This run uses the ASAP7 PDK with modified .lib files. The gates' delay, capacitance and power values were changed, so the results differ from those of the original ASAP7. The other PDK files (.lef, .gds, wire RC) are unchanged.

<file path="src/rtl/mem_stage_pkg.sv">
// Shared definitions for the MEM pipeline stage: widths, FSM state encoding
// and the saturating increment used by the performance counters.
package mem_stage_pkg;

    localparam int XLEN = 32;
    localparam int RA_W = 5;

    typedef enum logic [0:0] {
        IDLE = 1'b0,
        WAIT = 1'b1
    } state_t;

    function automatic logic [31:0] sat_inc(input logic [31:0] value);
        logic [31:0] result;
        if (value == 32'hFFFF_FFFF) begin
            result = value;
        end else begin
            result = value + 32'd1;
        end
        return result;
    endfunction

endpackage

</file>
<file path="src/rtl/mem_stage_if.sv">
// Request/ready data-memory port between the MEM stage (master) and the
// data memory (slave).
interface mem_stage_if;
    import mem_stage_pkg::*;

    logic            dmem_req;
    logic            dmem_we;
    logic [XLEN-1:0] dmem_addr;
    logic [XLEN-1:0] dmem_wdata;
    logic            dmem_ready;
    logic [XLEN-1:0] dmem_rdata;

    modport master (
        output dmem_req, dmem_we, dmem_addr, dmem_wdata,
        input  dmem_ready, dmem_rdata
    );

    modport slave (
        input  dmem_req, dmem_we, dmem_addr, dmem_wdata,
        output dmem_ready, dmem_rdata
    );

endinterface

</file>
<file path="src/rtl/mem_stage_sat_counter.sv">
// 32-bit event counter that sticks at all-ones instead of wrapping.
module sat_counter
    import mem_stage_pkg::*;
(
    input  logic        clk,
    input  logic        rst_n,
    input  logic        en,
    output logic [31:0] count
);

    logic [31:0] count_r;

    // Count enabled events, holding at the maximum value.
    always_ff @(posedge clk or negedge rst_n) begin
        if (!rst_n) begin
            count_r <= 32'd0;
        end else if (en) begin
            count_r <= sat_inc(count_r);
        end else begin
            count_r <= count_r;
        end
    end

    assign count = count_r;

endmodule

</file>
<file path="src/rtl/mem_stage.sv">
// MEM stage: issues data-memory requests from EX/MEM, stalls the front of the
// pipe while an access is outstanding, resolves branches and registers MEM/WB.
module mem_stage
    import mem_stage_pkg::*;
(
    input  logic              clk,
    input  logic              rst_n,
    input  logic              ex_mem_MemtoReg,
    input  logic              ex_mem_MemRead,
    input  logic              ex_mem_MemWrite,
    input  logic              ex_mem_Branch,
    input  logic              ex_mem_RegWrite,
    input  logic [XLEN-1:0]   pc_out,
    input  logic              out_zero,
    input  logic [XLEN-1:0]   alu_resultaddress,
    input  logic [XLEN-1:0]   writedata,
    input  logic [RA_W-1:0]   ex_rd,
    mem_stage_if.master       dmem,
    output logic              mem_stall,
    output logic              pc_src,
    output logic [XLEN-1:0]   branch_target,
    output logic              mem_wb_RegWrite,
    output logic              mem_wb_MemtoReg,
    output logic [XLEN-1:0]   mem_wb_readdata,
    output logic [XLEN-1:0]   mem_wb_alu_result,
    output logic [RA_W-1:0]   mem_wb_rd,
    output logic              misalign_err,
    output logic [31:0]       load_count,
    output logic [31:0]       store_count,
    output logic [31:0]       stall_count
);

    state_t          state_r;
    state_t          state_next_s;
    logic            req_s;
    logic            is_mem_s;
    logic            aligned_s;
    logic            mem_op_s;
    logic            misaligned_s;
    logic            complete_s;
    logic            load_done_s;
    logic            store_done_s;
    logic            stall_s;
    logic            misalign_r;
    logic            wb_regwrite_r;
    logic            wb_memtoreg_r;
    logic [XLEN-1:0] wb_readdata_r;
    logic [XLEN-1:0] wb_alu_r;
    logic [RA_W-1:0] wb_rd_r;

    assign is_mem_s     = ex_mem_MemRead | ex_mem_MemWrite;
    assign aligned_s    = (alu_resultaddress[1:0] == 2'b00);
    assign mem_op_s     = is_mem_s & aligned_s;
    assign misaligned_s = is_mem_s & ~aligned_s;

    // FSM state register.
    always_ff @(posedge clk or negedge rst_n) begin
        if (!rst_n) begin
            state_r <= IDLE;
        end else begin
            state_r <= state_next_s;
        end
    end

    // Next state and raw request.
    always_comb begin
        state_next_s = state_r;
        req_s        = 1'b0;
        case (state_r)
            IDLE: begin
                req_s = mem_op_s;
                if (mem_op_s && !dmem.dmem_ready) begin
                    state_next_s = WAIT;
                end else begin
                    state_next_s = IDLE;
                end
            end
            WAIT: begin
                req_s = 1'b1;
                if (dmem.dmem_ready) begin
                    state_next_s = IDLE;
                end else begin
                    state_next_s = WAIT;
                end
            end
            default: begin
                state_next_s = IDLE;
                req_s        = 1'b0;
            end
        endcase
    end

    // Combinational outputs are forced low while reset is asserted so an
    // in-flight request is withdrawn at once.
    assign dmem.dmem_req   = req_s & rst_n;
    assign dmem.dmem_we    = ex_mem_MemWrite & rst_n;
    assign dmem.dmem_addr  = rst_n ? alu_resultaddress : {XLEN{1'b0}};
    assign dmem.dmem_wdata = rst_n ? writedata : {XLEN{1'b0}};

    assign stall_s      = dmem.dmem_req & ~dmem.dmem_ready;
    assign complete_s   = dmem.dmem_req & dmem.dmem_ready;
    assign load_done_s  = complete_s & ~ex_mem_MemWrite;
    assign store_done_s = complete_s & ex_mem_MemWrite;

    assign mem_stall     = stall_s;
    assign pc_src        = ex_mem_Branch & out_zero & ~stall_s & rst_n;
    assign branch_target = (stall_s || !rst_n) ? {XLEN{1'b0}} : pc_out;

    // MEM/WB pipeline register; stalls and misaligned accesses become bubbles.
    always_ff @(posedge clk or negedge rst_n) begin
        if (!rst_n) begin
            wb_regwrite_r <= 1'b0;
            wb_memtoreg_r <= 1'b0;
            wb_readdata_r <= {XLEN{1'b0}};
            wb_alu_r      <= {XLEN{1'b0}};
            wb_rd_r       <= {RA_W{1'b0}};
        end else if (stall_s) begin
            wb_regwrite_r <= 1'b0;
            wb_memtoreg_r <= 1'b0;
        end else begin
            wb_regwrite_r <= ex_mem_RegWrite & ~misaligned_s;
            wb_memtoreg_r <= ex_mem_MemtoReg & ~misaligned_s;
            wb_alu_r      <= alu_resultaddress;
            wb_rd_r       <= ex_rd;
            if (load_done_s) begin
                wb_readdata_r <= dmem.dmem_rdata;
            end else begin
                wb_readdata_r <= wb_readdata_r;
            end
        end
    end

    // Sticky misaligned-access flag.
    always_ff @(posedge clk or negedge rst_n) begin
        if (!rst_n) begin
            misalign_r <= 1'b0;
        end else begin
            misalign_r <= misalign_r | misaligned_s;
        end
    end

    assign mem_wb_RegWrite   = wb_regwrite_r;
    assign mem_wb_MemtoReg   = wb_memtoreg_r;
    assign mem_wb_readdata   = wb_readdata_r;
    assign mem_wb_alu_result = wb_alu_r;
    assign mem_wb_rd         = wb_rd_r;
    assign misalign_err      = misalign_r;

    sat_counter u_load_cnt  (.clk(clk), .rst_n(rst_n), .en(load_done_s),  .count(load_count));
    sat_counter u_store_cnt (.clk(clk), .rst_n(rst_n), .en(store_done_s), .count(store_count));
    sat_counter u_stall_cnt (.clk(clk), .rst_n(rst_n), .en(stall_s),      .count(stall_count));

endmodule

</file>
<file path="src/flat_wrapper.sv">
// flat-port wrapper written by rule: the top's interface ports become plain ports
module mem_stage_flat import mem_stage_pkg::*;
  (clk, rst_n, ex_mem_MemtoReg, ex_mem_MemRead, ex_mem_MemWrite, ex_mem_Branch, ex_mem_RegWrite, pc_out, out_zero, alu_resultaddress, writedata, ex_rd, mem_stall, pc_src, branch_target, mem_wb_RegWrite, mem_wb_MemtoReg, mem_wb_readdata, mem_wb_alu_result, mem_wb_rd, misalign_err, load_count, store_count, stall_count, dmem_dmem_req, dmem_dmem_we, dmem_dmem_addr, dmem_dmem_wdata, dmem_dmem_ready, dmem_dmem_rdata);
  mem_stage_if dmem_i ();
  input  logic clk;
  input  logic rst_n;
  input  logic ex_mem_MemtoReg;
  input  logic ex_mem_MemRead;
  input  logic ex_mem_MemWrite;
  input  logic ex_mem_Branch;
  input  logic ex_mem_RegWrite;
  input  logic [XLEN-1:0] pc_out;
  input  logic out_zero;
  input  logic [XLEN-1:0] alu_resultaddress;
  input  logic [XLEN-1:0] writedata;
  input  logic [RA_W-1:0] ex_rd;
  output logic mem_stall;
  output logic pc_src;
  output logic [XLEN-1:0] branch_target;
  output logic mem_wb_RegWrite;
  output logic mem_wb_MemtoReg;
  output logic [XLEN-1:0] mem_wb_readdata;
  output logic [XLEN-1:0] mem_wb_alu_result;
  output logic [RA_W-1:0] mem_wb_rd;
  output logic misalign_err;
  output logic [31:0] load_count;
  output logic [31:0] store_count;
  output logic [31:0] stall_count;
  output wire logic [$bits(dmem_i.dmem_req)-1:0] dmem_dmem_req;
  output wire logic [$bits(dmem_i.dmem_we)-1:0] dmem_dmem_we;
  output wire logic [$bits(dmem_i.dmem_addr)-1:0] dmem_dmem_addr;
  output wire logic [$bits(dmem_i.dmem_wdata)-1:0] dmem_dmem_wdata;
  input wire logic [$bits(dmem_i.dmem_ready)-1:0] dmem_dmem_ready;
  input wire logic [$bits(dmem_i.dmem_rdata)-1:0] dmem_dmem_rdata;
  assign dmem_dmem_req = dmem_i.dmem_req;
  assign dmem_dmem_we = dmem_i.dmem_we;
  assign dmem_dmem_addr = dmem_i.dmem_addr;
  assign dmem_dmem_wdata = dmem_i.dmem_wdata;
  assign dmem_i.dmem_ready = dmem_dmem_ready;
  assign dmem_i.dmem_rdata = dmem_dmem_rdata;
  mem_stage u_core (.clk(clk), .rst_n(rst_n), .ex_mem_MemtoReg(ex_mem_MemtoReg), .ex_mem_MemRead(ex_mem_MemRead), .ex_mem_MemWrite(ex_mem_MemWrite), .ex_mem_Branch(ex_mem_Branch), .ex_mem_RegWrite(ex_mem_RegWrite), .pc_out(pc_out), .out_zero(out_zero), .alu_resultaddress(alu_resultaddress), .writedata(writedata), .ex_rd(ex_rd), .dmem(dmem_i), .mem_stall(mem_stall), .pc_src(pc_src), .branch_target(branch_target), .mem_wb_RegWrite(mem_wb_RegWrite), .mem_wb_MemtoReg(mem_wb_MemtoReg), .mem_wb_readdata(mem_wb_readdata), .mem_wb_alu_result(mem_wb_alu_result), .mem_wb_rd(mem_wb_rd), .misalign_err(misalign_err), .load_count(load_count), .store_count(store_count), .stall_count(stall_count));
endmodule
</file>
<file path="config.mk">
export PLATFORM = asap7
export DESIGN_NAME = mem_stage_flat
export DESIGN_NICKNAME = d
export VERILOG_FILES = /design/src/rtl/mem_stage_pkg.sv /design/src/rtl/mem_stage_if.sv /design/src/rtl/mem_stage_sat_counter.sv /design/src/rtl/mem_stage.sv /design/src/flat_wrapper.sv
export SDC_FILE = /design/constraint.sdc
export NUM_CORES = 1
export LEC_CHECK = 0
export BUFFER_PORTS_ARGS = -buffer_cell BUFx2_ASAP7_75t_R
export CAP_MARGIN = 15
export CORE_ASPECT_RATIO = 1.1
export CORE_UTILIZATION = 50
export CORNER = TC
export DETAILED_ROUTE_END_ITERATION = 6
export PLACE_DENSITY = 0.85
export RECOVER_POWER = 25
export SLEW_MARGIN = 15
export SYNTH_ARGS = -nofsm -noshare
export SYNTH_HDL_FRONTEND = slang
export SYNTH_SLANG_ARGS = --single-unit
export TC_NLDM_LIB_FILES = /design/modified/asap7sc7p5t_AO_RVT_TT_nldm_211120.lib /design/modified/asap7sc7p5t_INVBUF_RVT_TT_nldm_220122.lib /design/modified/asap7sc7p5t_OA_RVT_TT_nldm_211120.lib /design/modified/asap7sc7p5t_SIMPLE_RVT_TT_nldm_211120.lib /design/modified/asap7sc7p5t_SEQ_RVT_TT_nldm_220123.lib
</file>
<file path="constraint.sdc">
# times in ps, capacitances in fF
create_clock -name clk -period 920 [get_ports clk]
set_input_delay 184 -clock clk [delete_from_list [all_inputs] [get_ports clk]]
set_output_delay 184 -clock clk [all_outputs]
set_load 10 [all_outputs]
</file>
<file path="asap7_excerpts/config.mk">
# From asap7/config.mk (excerpt)
# A value set with ?= is a default, which the design's own settings replace.
export DONT_USE_CELLS          = *x1p*_ASAP7* *xp*_ASAP7*
export DONT_USE_CELLS          += SDF* ICG*
export MIN_ROUTING_LAYER       ?= M2
export MIN_CLK_ROUTING_LAYER   ?= M4
export MAX_ROUTING_LAYER       ?= M7
</file>
<file path="asap7_excerpts/tech.lef">
# From asap7/lef/asap7_tech_1x_201209.lef (excerpt)
LAYER M1
  TYPE ROUTING ;
  DIRECTION VERTICAL ;
  PITCH 0.036 ;
  WIDTH 0.018 ;
END M1
LAYER M2
  TYPE ROUTING ;
  DIRECTION HORIZONTAL ;
  WIDTH 0.018 ;
  PITCH 0.045 0.036 ;
END M2
LAYER M3
  TYPE ROUTING ;
  DIRECTION VERTICAL ;
  PITCH 0.036 ;
  WIDTH 0.018 ;
END M3
LAYER M4
  TYPE ROUTING ;
  DIRECTION HORIZONTAL ;
  PITCH 0.048 ;
  WIDTH 0.024 ;
END M4
LAYER M5
  TYPE ROUTING ;
  DIRECTION VERTICAL ;
  PITCH 0.048 ;
  WIDTH 0.024 ;
END M5
LAYER M6
  TYPE ROUTING ;
  DIRECTION HORIZONTAL ;
  PITCH 0.064 ;
  WIDTH 0.032 ;
END M6
LAYER M7
  TYPE ROUTING ;
  DIRECTION VERTICAL ;
  PITCH 0.064 ;
  WIDTH 0.032 ;
  TYPE ROUTING ;
  DIRECTION VERTICAL ;
END M7
# From asap7/lef/asap7sc7p5t_28_R_1x_220121a.lef (excerpt)
SITE asap7sc7p5t
  CLASS CORE ;
  SIZE 0.054 BY 0.270 ;
END asap7sc7p5t
</file>
<file path="asap7_excerpts/setRC.tcl">
# From asap7/setRC.tcl (excerpt)
# Resistance in kohm and capacitance in fF, per um of wire. Final timing uses extracted values instead.
set_layer_rc -layer M2 -resistance 4.62311E-02 -capacitance 1.84542E-01
set_layer_rc -layer M3 -resistance 3.63251E-02 -capacitance 1.53955E-01
set_layer_rc -layer M4 -resistance 2.03083E-02 -capacitance 1.89434E-01
set_layer_rc -layer M5 -resistance 1.93005E-02 -capacitance 1.71593E-01
set_layer_rc -layer M6 -resistance 1.18619E-02 -capacitance 1.76146E-01
set_layer_rc -layer M7 -resistance 1.25311E-02 -capacitance 1.47030E-01
set_wire_rc -signal -resistance 3.23151E-02 -capacitance 1.73323E-01
set_wire_rc -clock -resistance 5.13971E-02 -capacitance 1.44549E-01
</file>
<file path="asap7_excerpts/modified/cells.lib">
/* modified .lib (not the original values) */
/* Excerpt of the modified library that the flow read. Cells: for some kinds of gate, the type with
   the most instances after synthesis of run 1. It also covers part of the worst setup path after
   layout of run 1. Some of that path's arcs have their delay table, with only the index points near
   the path's slews and loads. Further tables are examples, with their first few index points only.
   All files have the units and conditions of the first. Everything else is left out. */
/* /design/modified/asap7sc7p5t_AO_RVT_TT_nldm_211120.lib (modified) */
library (asap7sc7p5t_AO_RVT_TT_nldm_211120) {
  delay_model : table_lookup;
  capacitive_load_unit (1,ff);
  leakage_power_unit : "1pW";
  time_unit : "1ps";
  voltage_unit : "1V";
  nom_voltage : 0.7;
  lu_table_template (delay_template_7x7_x1) {
    variable_1 : input_net_transition;
    variable_2 : total_output_net_capacitance;
  }
  cell (AO21x1_ASAP7_75t_R) {
    area : 0.08748;
    leakage_power () {
      value : 106.773;
    }
    pin (Y) {
      direction : output;
      function : "(A1 * A2) + (B)";
      timing () {
        related_pin : "A1";
        timing_sense : positive_unate;
        timing_type : combinational;
        cell_rise (delay_template_7x7_x1) {
          index_1 ("5, 10, 20");
          index_2 ("0.72, 1.44");
          values ( \
            "10.7702, 12.8842", \
            "11.4859, 13.5988", \
            "12.8004, 14.9156" \
          );
        }
      }
    }
    pin (A1) {
      direction : input;
      capacitance : 0.544905;
    }
    pin (A2) {
      direction : input;
      capacitance : 0.55862;
    }
    pin (B) {
      direction : input;
      capacitance : 0.559322;
    }
  }
}
/* /design/modified/asap7sc7p5t_INVBUF_RVT_TT_nldm_220122.lib (modified) */
library (asap7sc7p5t_INVBUF_RVT_TT_nldm_211120) {
  lu_table_template (delay_template_7x7_x1) {
    variable_1 : input_net_transition;
    variable_2 : total_output_net_capacitance;
  }
  cell (BUFx2_ASAP7_75t_R) {
    area : 0.0729;
    leakage_power () {
      value : 88.6769;
    }
    pin (Y) {
      direction : output;
      function : "A";
      timing () {
        related_pin : "A";
        timing_sense : positive_unate;
        timing_type : combinational;
        cell_rise (delay_template_7x7_x1) {
          index_1 ("5, 10, 20, 40");
          index_2 ("5.76, 11.52, 23.04, 46.08, 92.16");
          values ( \
            "19.6407, 28.2072, 45.1199, 78.8662, 146.287", \
            "21.0019, 29.5174, 46.4115, 80.162, 147.583", \
            "23.336, 31.8495, 48.7785, 82.5292, 149.951", \
            "27.4709, 36.0209, 52.9064, 86.6451, 154.079" \
          );
        }
      }
    }
    pin (A) {
      direction : input;
      capacitance : 0.65182;
    }
  }
  cell (INVx1_ASAP7_75t_R) {
    area : 0.04374;
    leakage_power () {
      value : 35.2996;
    }
    pin (Y) {
      direction : output;
      function : "!A";
      timing () {
        related_pin : "A";
        timing_sense : negative_unate;
        timing_type : combinational;
        cell_fall (delay_template_7x7_x1) {
          index_1 ("160, 320");
          index_2 ("1.44, 2.88, 5.76");
          values ( \
            "32.1761, 45.6965, 65.6401", \
            "41.7139, 60.3427, 87.8881" \
          );
        }
      }
    }
    pin (A) {
      direction : input;
      capacitance : 0.830704;
    }
  }
  cell (INVx2_ASAP7_75t_R) {
    area : 0.05832;
    pin (Y) {
      direction : output;
      function : "!A";
      timing () {
        related_pin : "A";
        timing_sense : negative_unate;
        timing_type : combinational;
        cell_rise (delay_template_7x7_x1) {
          index_1 ("20, 40, 80, 160");
          index_2 ("1.44, 2.88, 5.76");
          values ( \
            "11.4028, 15.2638, 21.4039", \
            "15.315, 20.686, 28.6455", \
            "20.6256, 28.0599, 39.2433", \
            "27.8375, 38.095, 53.8309" \
          );
        }
      }
    }
    pin (A) {
      direction : input;
      capacitance : 1.59837;
    }
  }
}
/* /design/modified/asap7sc7p5t_OA_RVT_TT_nldm_211120.lib (modified) */
library (asap7sc7p5t_OA_RVT_TT_nldm_211120) {
  lu_table_template (delay_template_7x7_x1) {
    variable_1 : input_net_transition;
    variable_2 : total_output_net_capacitance;
  }
  cell (OAI21x1_ASAP7_75t_R) {
    area : 0.11664;
    leakage_power () {
      value : 89.6544;
    }
    pin (Y) {
      direction : output;
      function : "(!A1 * !A2) + (!B)";
      timing () {
        related_pin : "A1";
        timing_sense : negative_unate;
        timing_type : combinational;
        cell_rise (delay_template_7x7_x1) {
          index_1 ("5, 10, 20");
          index_2 ("0.72, 1.44");
          values ( \
            "9.7117, 12.3905", \
            "11.1377, 13.8434", \
            "14.0955, 16.9416" \
          );
        }
      }
    }
    pin (A1) {
      direction : input;
      capacitance : 1.57961;
    }
    pin (A2) {
      direction : input;
      capacitance : 1.35255;
    }
    pin (B) {
      direction : input;
      capacitance : 1.77598;
    }
  }
}
/* /design/modified/asap7sc7p5t_SIMPLE_RVT_TT_nldm_211120.lib (modified) */
library (asap7sc7p5t_SIMPLE_RVT_TT_nldm_211120) {
  lu_table_template (delay_template_7x7_x1) {
    variable_1 : input_net_transition;
    variable_2 : total_output_net_capacitance;
  }
  power_lut_template (power_template_7x7_x1) {
    variable_1 : input_transition_time;
    variable_2 : total_output_net_capacitance;
  }
  cell (AND2x2_ASAP7_75t_R) {
    area : 0.08748;
    leakage_power () {
      value : 104.85;
    }
    pin (Y) {
      direction : output;
      function : "(A * B)";
      timing () {
        related_pin : "A";
        timing_sense : positive_unate;
        timing_type : combinational;
        cell_rise (delay_template_7x7_x1) {
          index_1 ("5, 10, 20");
          index_2 ("1.44, 2.88, 5.76");
          values ( \
            "12.754, 15.1059, 19.192", \
            "13.5491, 15.8938, 19.9956", \
            "15.0643, 17.405, 21.4963" \
          );
        }
      }
      internal_power () {
        related_pin : "B";
        rise_power (power_template_7x7_x1) {
          index_1 ("5, 10");
          index_2 ("1.44, 2.88");
          values ( \
            "0.154085, 0.161061", \
            "0.151109, 0.158008" \
          );
        }
      }
    }
    pin (A) {
      direction : input;
      capacitance : 0.579991;
    }
    pin (B) {
      direction : input;
      capacitance : 0.631586;
    }
  }
  cell (NAND2x1_ASAP7_75t_R) {
    area : 0.08748;
    leakage_power () {
      value : 66.6019;
    }
    pin (Y) {
      direction : output;
      function : "(!A) + (!B)";
      timing () {
        related_pin : "A";
        timing_sense : negative_unate;
        timing_type : combinational;
        cell_rise (delay_template_7x7_x1) {
          index_1 ("5, 10");
          index_2 ("0.72, 1.44");
          values ( \
            "7.8866, 10.1394", \
            "9.1903, 11.517" \
          );
        }
      }
    }
    pin (A) {
      direction : input;
      capacitance : 1.23773;
    }
    pin (B) {
      direction : input;
      capacitance : 1.23791;
    }
  }
  cell (NOR2x1_ASAP7_75t_R) {
    area : 0.08748;
    leakage_power () {
      value : 53.3408;
    }
    pin (Y) {
      direction : output;
      function : "(!A * !B)";
      timing () {
        related_pin : "A";
        timing_sense : negative_unate;
        timing_type : combinational;
        cell_rise (delay_template_7x7_x1) {
          index_1 ("5, 10");
          index_2 ("0.72, 1.44");
          values ( \
            "5.22283, 6.80169", \
            "6.06898, 7.66029" \
          );
        }
      }
    }
    pin (A) {
      direction : input;
      capacitance : 1.31178;
    }
    pin (B) {
      direction : input;
      capacitance : 1.33251;
    }
  }
  cell (OR3x1_ASAP7_75t_R) {
    area : 0.08748;
    pin (Y) {
      direction : output;
      function : "(A) + (B) + (C)";
      timing () {
        related_pin : "A";
        timing_sense : positive_unate;
        timing_type : combinational;
        cell_fall (delay_template_7x7_x1) {
          index_1 ("40, 80");
          index_2 ("0.72, 1.44");
          values ( \
            "37.5871, 41.5119", \
            "46.327, 50.3452" \
          );
        }
      }
    }
    pin (A) {
      direction : input;
      capacitance : 0.585594;
    }
    pin (B) {
      direction : input;
      capacitance : 0.547531;
    }
    pin (C) {
      direction : input;
      capacitance : 0.547815;
    }
  }
  cell (OR4x1_ASAP7_75t_R) {
    area : 0.10206;
    leakage_power () {
      value : 67.5084;
    }
    pin (Y) {
      direction : output;
      function : "(A) + (B) + (C) + (D)";
    }
    pin (A) {
      direction : input;
      capacitance : 0.590213;
    }
    pin (B) {
      direction : input;
      capacitance : 0.546336;
    }
    pin (C) {
      direction : input;
      capacitance : 0.542299;
    }
    pin (D) {
      direction : input;
      capacitance : 0.56156;
    }
  }
  cell (TIEHIx1_ASAP7_75t_R) {
    area : 0.04374;
    leakage_power () {
      value : 1.14865;
    }
    pin (H) {
      direction : output;
      function : "1";
    }
  }
  cell (XNOR2x2_ASAP7_75t_R) {
    area : 0.16038;
    leakage_power () {
      value : 295.671;
    }
    pin (Y) {
      direction : output;
      function : "(A * B) + (!A * !B)";
      timing () {
        related_pin : "A";
        timing_sense : positive_unate;
        timing_type : combinational;
        when : "B";
        cell_rise (delay_template_7x7_x1) {
          index_1 ("5, 10");
          index_2 ("1.44, 2.88");
          values ( \
            "18.0987, 21.1532", \
            "19.053, 22.107" \
          );
        }
      }
      internal_power () {
        related_pin : "B";
        when : "!A";
        rise_power (power_template_7x7_x1) {
          index_1 ("5, 10, 20");
          index_2 ("1.44, 2.88");
          values ( \
            "0.381959, 0.388073", \
            "0.378871, 0.384731", \
            "0.374324, 0.380184" \
          );
        }
      }
    }
    pin (A) {
      direction : input;
      capacitance : 1.06992;
    }
    pin (B) {
      direction : input;
      capacitance : 1.03438;
    }
  }
}
/* /design/modified/asap7sc7p5t_SEQ_RVT_TT_nldm_220123.lib (modified) */
library (asap7sc7p5t_SEQ_RVT_TT_nldm_220123) {
  lu_table_template (delay_template_7x7) {
    variable_1 : input_net_transition;
    variable_2 : total_output_net_capacitance;
  }
  power_lut_template (passive_power_template_7x1) {
    variable_1 : input_transition_time;
  }
  cell (DFFASRHQNx1_ASAP7_75t_R) {
    area : 0.37908;
    leakage_power () {
      value : 207.76;
    }
    pin (QN) {
      direction : output;
      function : "IQN";
      timing () {
        related_pin : "CLK";
        timing_sense : non_unate;
        timing_type : rising_edge;
        cell_rise (delay_template_7x7) {
          index_1 ("5, 10");
          index_2 ("0.72, 1.44");
          values ( \
            "42.5674, 46.8723", \
            "43.9989, 48.3023" \
          );
        }
      }
    }
    pin (CLK) {
      direction : input;
      capacitance : 0.532334;
      internal_power () {
        when : "(!D * !RESETN * !SETN * !QN)";
        rise_power (passive_power_template_7x1) {
          index_1 ("5, 10, 20");
          values ( \
            "0.18691, 0.184876, 0.18146" \
          );
        }
      }
    }
    pin (D) {
      direction : input;
      capacitance : 0.645931;
    }
    pin (RESETN) {
      direction : input;
      capacitance : 0.850758;
    }
    pin (SETN) {
      direction : input;
      capacitance : 1.24137;
    }
    ff (IQN,IQNN) {
      clear : "!SETN";
      clocked_on : "CLK";
      next_state : "!D";
      preset : "!RESETN";
    }
  }
}
</file>
The following results are with the modified .lib, not the original.
## The excerpt's cells in the synthesized netlist of run 1

Instances and area:

| cell | count | area of all instances (um2) |
|---|---|---|
| INVx1 | 177 | 7.742 |
| DFFASRHQNx1 | 169 | 64.065 |
| AND2x2 | 153 | 13.384 |
| AO21x1 | 70 | 6.124 |
| XNOR2x2 | 58 | 9.302 |
| OR4x1 | 56 | 5.715 |
| OR3x1 | 53 | 4.636 |
| BUFx2 | 36 | 2.624 |
| NOR2x1 | 22 | 1.925 |
| OAI21x1 | 21 | 2.449 |
| NAND2x1 | 4 | 0.350 |
| TIEHIx1 | 1 | 0.044 |
| types not in the excerpt (12) | 99 | 9.944 |
| all cells | 919 | 128.304 |

## Worst setup path after layout of run 1, arc by arc

With extracted wires. A load is pins plus wire; the timer also models wire resistance, so a delay can differ from the table's value at that load.

| launch | value |
|---|---|
| path kind | input to output |
| arrival at the input port | 184.0 ps |

Arc by arc:

| cell | pins | edges | wire delay to the input (ps) | input transition (ps) | fanout | load capacitance (fF) | arc delay (ps) | output arrival (ps) |
|---|---|---|---|---|---|---|---|---|
| BUFx2 | A -> Y | rise -> rise | 0.0 | 0.2 | 44 | 43.80 | 49.5 | 233.6 |
| INVx1 | A -> Y | rise -> fall | 29.7 | 186.7 | 4 | 3.42 | 51.9 | 315.3 |
| OR3x1 | A -> Y | fall -> fall | 0.2 | 63.9 | 1 | 0.90 | 43.8 | 359.2 |
| BUFx3 | A -> Y | fall -> fall | 0.1 | 15.3 | 46 | 34.97 | 36.3 | 395.6 |
| INVx2 | A -> Y | fall -> rise | 11.5 | 77.6 | 2 | 1.54 | 20.8 | 427.9 |
| BUFx2 | A -> Y | rise -> rise | 0.1 | 24.1 | 1 | 10.44 | 30.3 | 458.3 |

| end of the path | value |
|---|---|
| arrival | 459.7 ps |
| required time | 736.0 ps |
| slack | 276.3 ps |

The following results are with the modified .lib, not the original.
==> out/results.ini, run 1 <==
[synth]
syn_area_sq_um = 128
synth.avg_cell_area_sq_um = 0.140
yosys-top-cells-count = INVx1 (177), DFFASRHQNx1 (169), AND2x2 (153), AO21x1 (70), XNOR2x2 (58)
synth_top_cell_area_share_pct = 49.9
async_flop_share_pct = 100
synth_warnings = 1
synth-main-ff-cell = DFFASRHQNx1
synthCells = 919
synth_cell_types = 24
ys_seq_area_share_pct = 49.9
ys_seq_elements = 169
synth.most_common_cell = INVx1
synth.top_cells.by_area = DFFASRHQNx1 (50%), AND2x2 (10%), XNOR2x2 (7.2%)
synth_largest_area_cell = DFFASRHQNx1

[status]
outcome = complete, no violations

[sta]
setup_tns_ps = 0
slew_viol_final = 0
hold_viol_final = 0
clock_skew_ps = 5.11
worstMarginPinSlew_ps = 244
fmax_mhz = 1550
post-route-period-util_pct = 70.0
slew_headroom_pct = 23.7
setup_viol = 0
finalCriticalPeriod_ps = 644
rsz0062_at_grt = false
fin_ws_ps = 276

[clock_tree]
hold_buffers = 0
cts_buffers = 17
cts.sinks = 169
postCtsSetupBuffers = 0
cts_tree = built
clockBufferDepth = 2
cts-root-buf = BUFx4
cts_resized = 0
path_clk_slew_ps = 13
htreeDepth = 4
clk_latency_ps = 67

[route]
routedWlPerCell_um = 2.03
via_per_inst = 6.47
wl_mm = 3.29
route.detailed.drc = 0
vias = 10500
ant_nets = 0
first_pass_iters = 4
drtIter0Drc = 222

[pwr]
p_int_uw = 286
vdd_drop_max_mv = 2.34
p_sw_share_pct = 52.0
leakage_uw = 0.0972
power_frac_comb_pct = 42.6
p_sw_uw = 310
power.density_mw_per_mm2 = 3470
p_seq_share_pct = 28.0
clockPowerShare_pct = 29.4

[place]
port_buffers = 409
hpwl_mm = 2.62
dp_worst_setup_slack_ps = 314
gp_congestion = 0.601

[setup_path]
crit_required_ps = 736
cp_max_fo = 46
criticalPathCategory = input port to primary output
worstSetupStartpointType = input port
crit_arrival_ps = 460
cp-end-kind = primary output

[run]
max_cap_viol_count = 0

[floorplanning]
die_h_um = 18.8
start_util_pct = 51.2
die_w_um = 17.3
rows = 61
io_pins = 410
dieArea_sq_um = 325
core_sq_um = 251

[global_routing]
grt_start_max_net_pins = 79
overflow = 0
grtUsageTotal_pct = 12.0
grt_pass1_wl_mm = 4.99
first_global_vias = 9649

[final_layout]
num-nets-final = 1627
layout-drive-gt1-share_pct = 45.9
diodes = 0
areaGrowthSynthToFinish_pct = 34.1

[hold_path]
hold_class = flop to flop

## cells by family after synthesis
| kind of cell | after synthesis | share of synthesized area (%) |
|---|---|---|
| other | 1 | 0.0341 |
| flip-flops | 169 | 49.9 |
| AO/OA/AOI/OAI | 106 | 8.01 |
| XOR/XNOR | 60 | 7.52 |
| AND/OR/NAND/NOR | 369 | 26.3 |
| buffers and inverters | 214 | 8.19 |
## cells in the final DEF (no fill, tap or decap)
| cell type | count |
|---|---|
| AND2x2 | 153 |
| OR4x2 | 1 |
| NOR2x1 | 22 |
| BUFx4 | 1 |
| OA22x2 | 1 |
| BUFx3 | 3 |
| OAI21x1 | 21 |
| AND3x1 | 41 |
| INVx2 | 3 |
| BUFx2 | 415 |
| AO21x1 | 70 |
| AOI21x1 | 6 |
| OR3x1 | 53 |
| AND4x1 | 3 |
| AOI22x1 | 1 |
| OR5x1 | 15 |
| BUFx8 | 2 |
| NAND2x1 | 4 |
| OA21x2 | 7 |
| NOR3x1 | 2 |
| XNOR2x1 | 2 |
| OR4x1 | 56 |
| OR2x2 | 19 |
| INVx5 | 1 |
| TIEHIx1 | 169 |
| XNOR2x2 | 58 |
| INVx4 | 1 |
| INVx1 | 176 |
| DFFASRHQNx1 | 169 |
| BUFx16f | 2 |
| INVx3 | 5 |
| BUFx10 | 16 |
## final cells by class
type	instances	area, sq um
Inverter	177	7.76
Fill cell	1331	78.8
Timing Repair Buffer	416	30.4
Tie cell	169	7.39
Multi-Input combinational cell	535	53.7
Tap cell	122	3.56
Clock buffer	23	4.51
Clock inverter	9	0.671
Sequential cell	169	64.1
## sequential cells by signal, indices dropped and copies added (netlist names)
signal	cells
u_core.u_store_cnt.count	32
u_core.mem_wb_readdata	32
u_core.mem_wb_rd	5
u_core.u_load_cnt.count	32
u_core.state_r	1
u_core.mem_wb_RegWrite	1
u_core.misalign_err	1
u_core.u_stall_cnt.count	32
u_core.mem_wb_alu_result	32
u_core.mem_wb_MemtoReg	1
## routing by layer
metal	track usage (%)	wire [um]	share of wire, %
M2	25.3	1060	32
M7	0	0	0
M5	4.25	206	6.3
M3	23.3	1530	46
M6	0	0	0
M4	6.38	494	15
## critical path, cell delays in order
cell and delay, ps:
BUFx2 50, INVx1 52, OR3x1 44, BUFx3 36, INVx2 21, BUFx2 30
## power groups by stage
stage                     Sequential, uW  Clock, uW  Combinational (uW)
after floorplan                      166          0                 196
after global placement               168          0                 253
after detailed placement             169          0                 254
after CTS                            167        177                 255
after global routing                 169        184                 261
final                                167        175                 254
## final timing paths
kind | start | to | slack (ps) | cells after the start
max | rst_n | mem_stall | 276 | 6
min | u_core.misalign_err | u_core.misalign_err | 48 | 1
max reg2reg | u_core.u_load_cnt.count[0] | u_core.u_load_cnt.count[23] | 485 | 6
min reg2reg | u_core.misalign_err | u_core.misalign_err | 48 | 1
max in group asynchronous | rst_n | u_core.u_store_cnt.count[16] | 507 | 3
min in group asynchronous | rst_n | u_core.u_load_cnt.count[4] | 148 | 1
## per-stage QoR
step	hold slack [ps]	std cells	utilization, %	area [sq um]	total power (uW)
final	48.0	1620	68.6	172	597
after CTS	48.3	1620	68.6	172	599
after global routing	49.3	1620	68.6	172	614
after global placement	47.9	1588	66.6	167	421
after floorplan	45.8	1087	-	136	362
after detailed placement	47.7	1588	66.6	167	424
No activity file was read; power rests on OpenSTA's default activity.
==> run 2: changes to the inputs <==
--- a/config.mk
+++ b/config.mk
@@ -5,13 +5,14 @@
 export SDC_FILE = /design/constraint.sdc
 export NUM_CORES = 1
 export LEC_CHECK = 0
+export ABC_AREA = 1
 export BUFFER_PORTS_ARGS = -buffer_cell BUFx2_ASAP7_75t_R
 export CAP_MARGIN = 15
 export CORE_ASPECT_RATIO = 1.1
 export CORE_UTILIZATION = 50
 export CORNER = TC
 export DETAILED_ROUTE_END_ITERATION = 6
-export PLACE_DENSITY = 0.85
+export PLACE_DENSITY = 0.82
 export RECOVER_POWER = 25
 export SLEW_MARGIN = 15
 export SYNTH_ARGS = -nofsm -noshare
==> constraint.sdc (replaced) <==
# times in ps, capacitances in fF
create_clock -name clk -period 600 [get_ports clk]
set_input_delay 120 -clock clk [delete_from_list [all_inputs] [get_ports clk]]
set_output_delay 120 -clock clk [all_outputs]
set_load 10 [all_outputs]
The following results are with the modified .lib, not the original.
==> out/results.ini, run 2 <==
[setup_path]
rrSetupSlack_ps = 203
crit_arrival_ps = 354
r2r-end = u_core.u_load_cnt.count[0]
cp-endpoint = dmem_dmem_addr[12]
crit_chain = BUFx2 -> BUFx10 -> AND2x2 -> BUFx2
cp-end-kind = primary output
r2r_start = u_core.state_r
crit_path_frequent_cell = BUFx2
criticalPathCategory = input port to primary output
startpoint = rst_n
worstSetupStartpointType = input port
crit_required_ps = 480
crit_path_top_delay_cell = AND2x2
slowest_delay_ps = 48
cp_max_fo = 185
r2r_cells = 6

[global_routing]
grt_pass1_wl_mm = 5.91
grtUsageTotal_pct = 11.7
overflow = 0
grt_start_max_net_pins = 186
first_global_vias = 11600

[floorplanning]
core_sq_um = 309
io_pins = 410
start_util_pct = 50.9
die_h_um = 20.6
die_w_um = 18.9
dieArea_sq_um = 390
rows = 68

[sta]
finalCriticalPeriod_ps = 474
setup_tns_ps = 0
fin_ws_ps = 126
setup_viol = 0
slew_headroom_pct = -23.5
hold_viol_final = 0
fmax_mhz = 2110
slew_viol_final = 78
rsz0062_at_grt = false
clock_skew_ps = 6.13
post-route-period-util_pct = 79.0
worstMarginPinSlew_ps = 395

[route]
via_per_inst = 6.35
ant_nets = 0
wl_mm = 3.80
route.detailed.drc = 0
drtIter0Drc = 257
routedWlPerCell_um = 1.97
vias = 12300
first_pass_iters = 4

[final_layout]
num-nets-final = 1926
layout-drive-gt1-share_pct = 39.5
diodes = 0
num-fill-cells = 1683
regArea_sq_um = 64.1
mostFrequentLayoutCell = BUFx2
final_cell_mix = BUFx2 (415), NOR2x1 (204), INVx1 (187)
instances_no_fill = 1933
multiInputGateArea_sq_um = 80.2
areaGrowthSynthToFinish_pct = 27.5

[synth]
synthCells = 1228
syn_area_sq_um = 157
synth-main-ff-cell = DFFASRHQNx1
synth_top_cell_area_share_pct = 40.7
synth.top_cells.by_area = DFFASRHQNx1 (41%), NOR2x1 (11%), AND2x2 (9.8%)
synth_cell_types = 25
synth.most_common_cell = NOR2x1
synth.avg_cell_area_sq_um = 0.128
synth_warnings = 1
yosys-top-cells-count = NOR2x1 (204), INVx1 (186), AND2x2 (176), DFFASRHQNx1 (169), AO21x1 (109)
ys_seq_area_share_pct = 40.7
synth_largest_area_cell = DFFASRHQNx1
ys_seq_elements = 169
async_flop_share_pct = 100

[pwr]
leakage_uw = 0.107
vdd_drop_max_mv = 2.11
power.density_mw_per_mm2 = 6680

[place]
hpwl_mm = 3.00
port_buffers = 409
gp_congestion = 0.634
dp_worst_setup_slack_ps = 151
place_inst = 1901

[status]
outcome = finished with violations
violations = max-slew violations

[run]
max_cap_viol_count = 0

[clock_tree]
cts_tree = built
cts.sinks = 169
clk_latency_ps = 67
clockBufferDepth = 2
cts_buffers = 17
hold_buffers = 0
cts-root-buf = BUFx4
cts_resized = 0
postCtsSetupBuffers = 0
htreeDepth = 4
path_clk_slew_ps = 15

[hold_path]
hold_class = flop to flop

## run 2: stage by stage
step / util [%] / total power (uW) / area (sq um) / hold slack (ps)
2_1_floorplan: - / 912 / 165 / 45.8
3_3_place_gp: 63.1 / 1040 / 195 / 47.4
3_5_place_dp: 63.1 / 1050 / 195 / 47.3
4_1_cts: 65.0 / 1350 / 201 / 45.0
5_1_grt: 64.9 / 1380 / 201 / 45.0
6_report: 64.9 / 1340 / 201 / 46.7
## run 2: critical path, delay by kind of cell
kind,cells,cell delay [ps]
buffers and inverters,3,78
AND/OR/NAND/NOR,1,48
## run 2: power by group
group,total (uW),leakage [uW],internal (uW),switching [uW]
clock network,295,0.00555,149,146
logic,687,0.0812,167,519
registers,359,0.0203,256,103
## run 2: worst min-delay path by stage
stage	from	endpoint	depth (start not counted)
after detailed placement	u_core.misalign_err	u_core.misalign_err	1
after CTS	rst_n	u_core.mem_wb_alu_result[16]	1
after global placement	u_core.misalign_err	u_core.misalign_err	1
final	u_core.misalign_err	u_core.misalign_err	1
after global routing	rst_n	u_core.mem_wb_alu_result[16]	1
after floorplan	u_core.misalign_err	u_core.misalign_err	1
## run 2: routing by layer
| metal | track usage (%) | vias up | wire length, um |
|---|---|---|---|
| M1 | - | 4708 | - |
| M2 | 24.9 | 6368 | 1280 |
| M3 | 23.0 | 945 | 1820 |
| M4 | 5.05 | 244 | 471 |
| M5 | 4.71 | 2 | 229 |
| M6 | 0 | 2 | 0 |
| M7 | 0 | - | 1 |
## run 2: cells by family after synthesis
logic type      after synthesis  synth area share, %
compound gates              139                 8.43
xor+xnor                     68                 6.94
buf+inv                     246                 8.28
flops                       169                 40.7
other cells                   1               0.0278
simple gates                605                 35.6
## run 2: final cells by class
| cell class | instances | share of cell area, % |
|---|---|---|
| clock buffer | 27 | 2.71 |
| clock inverter | 5 | 0.189 |
| inverter | 201 | 4.48 |
| multi-input combinational | 812 | 39.9 |
| sequential | 169 | 31.9 |
| tap | 136 | 1.98 |
| tie | 169 | 3.68 |
| timing repair buffer | 414 | 15.1 |
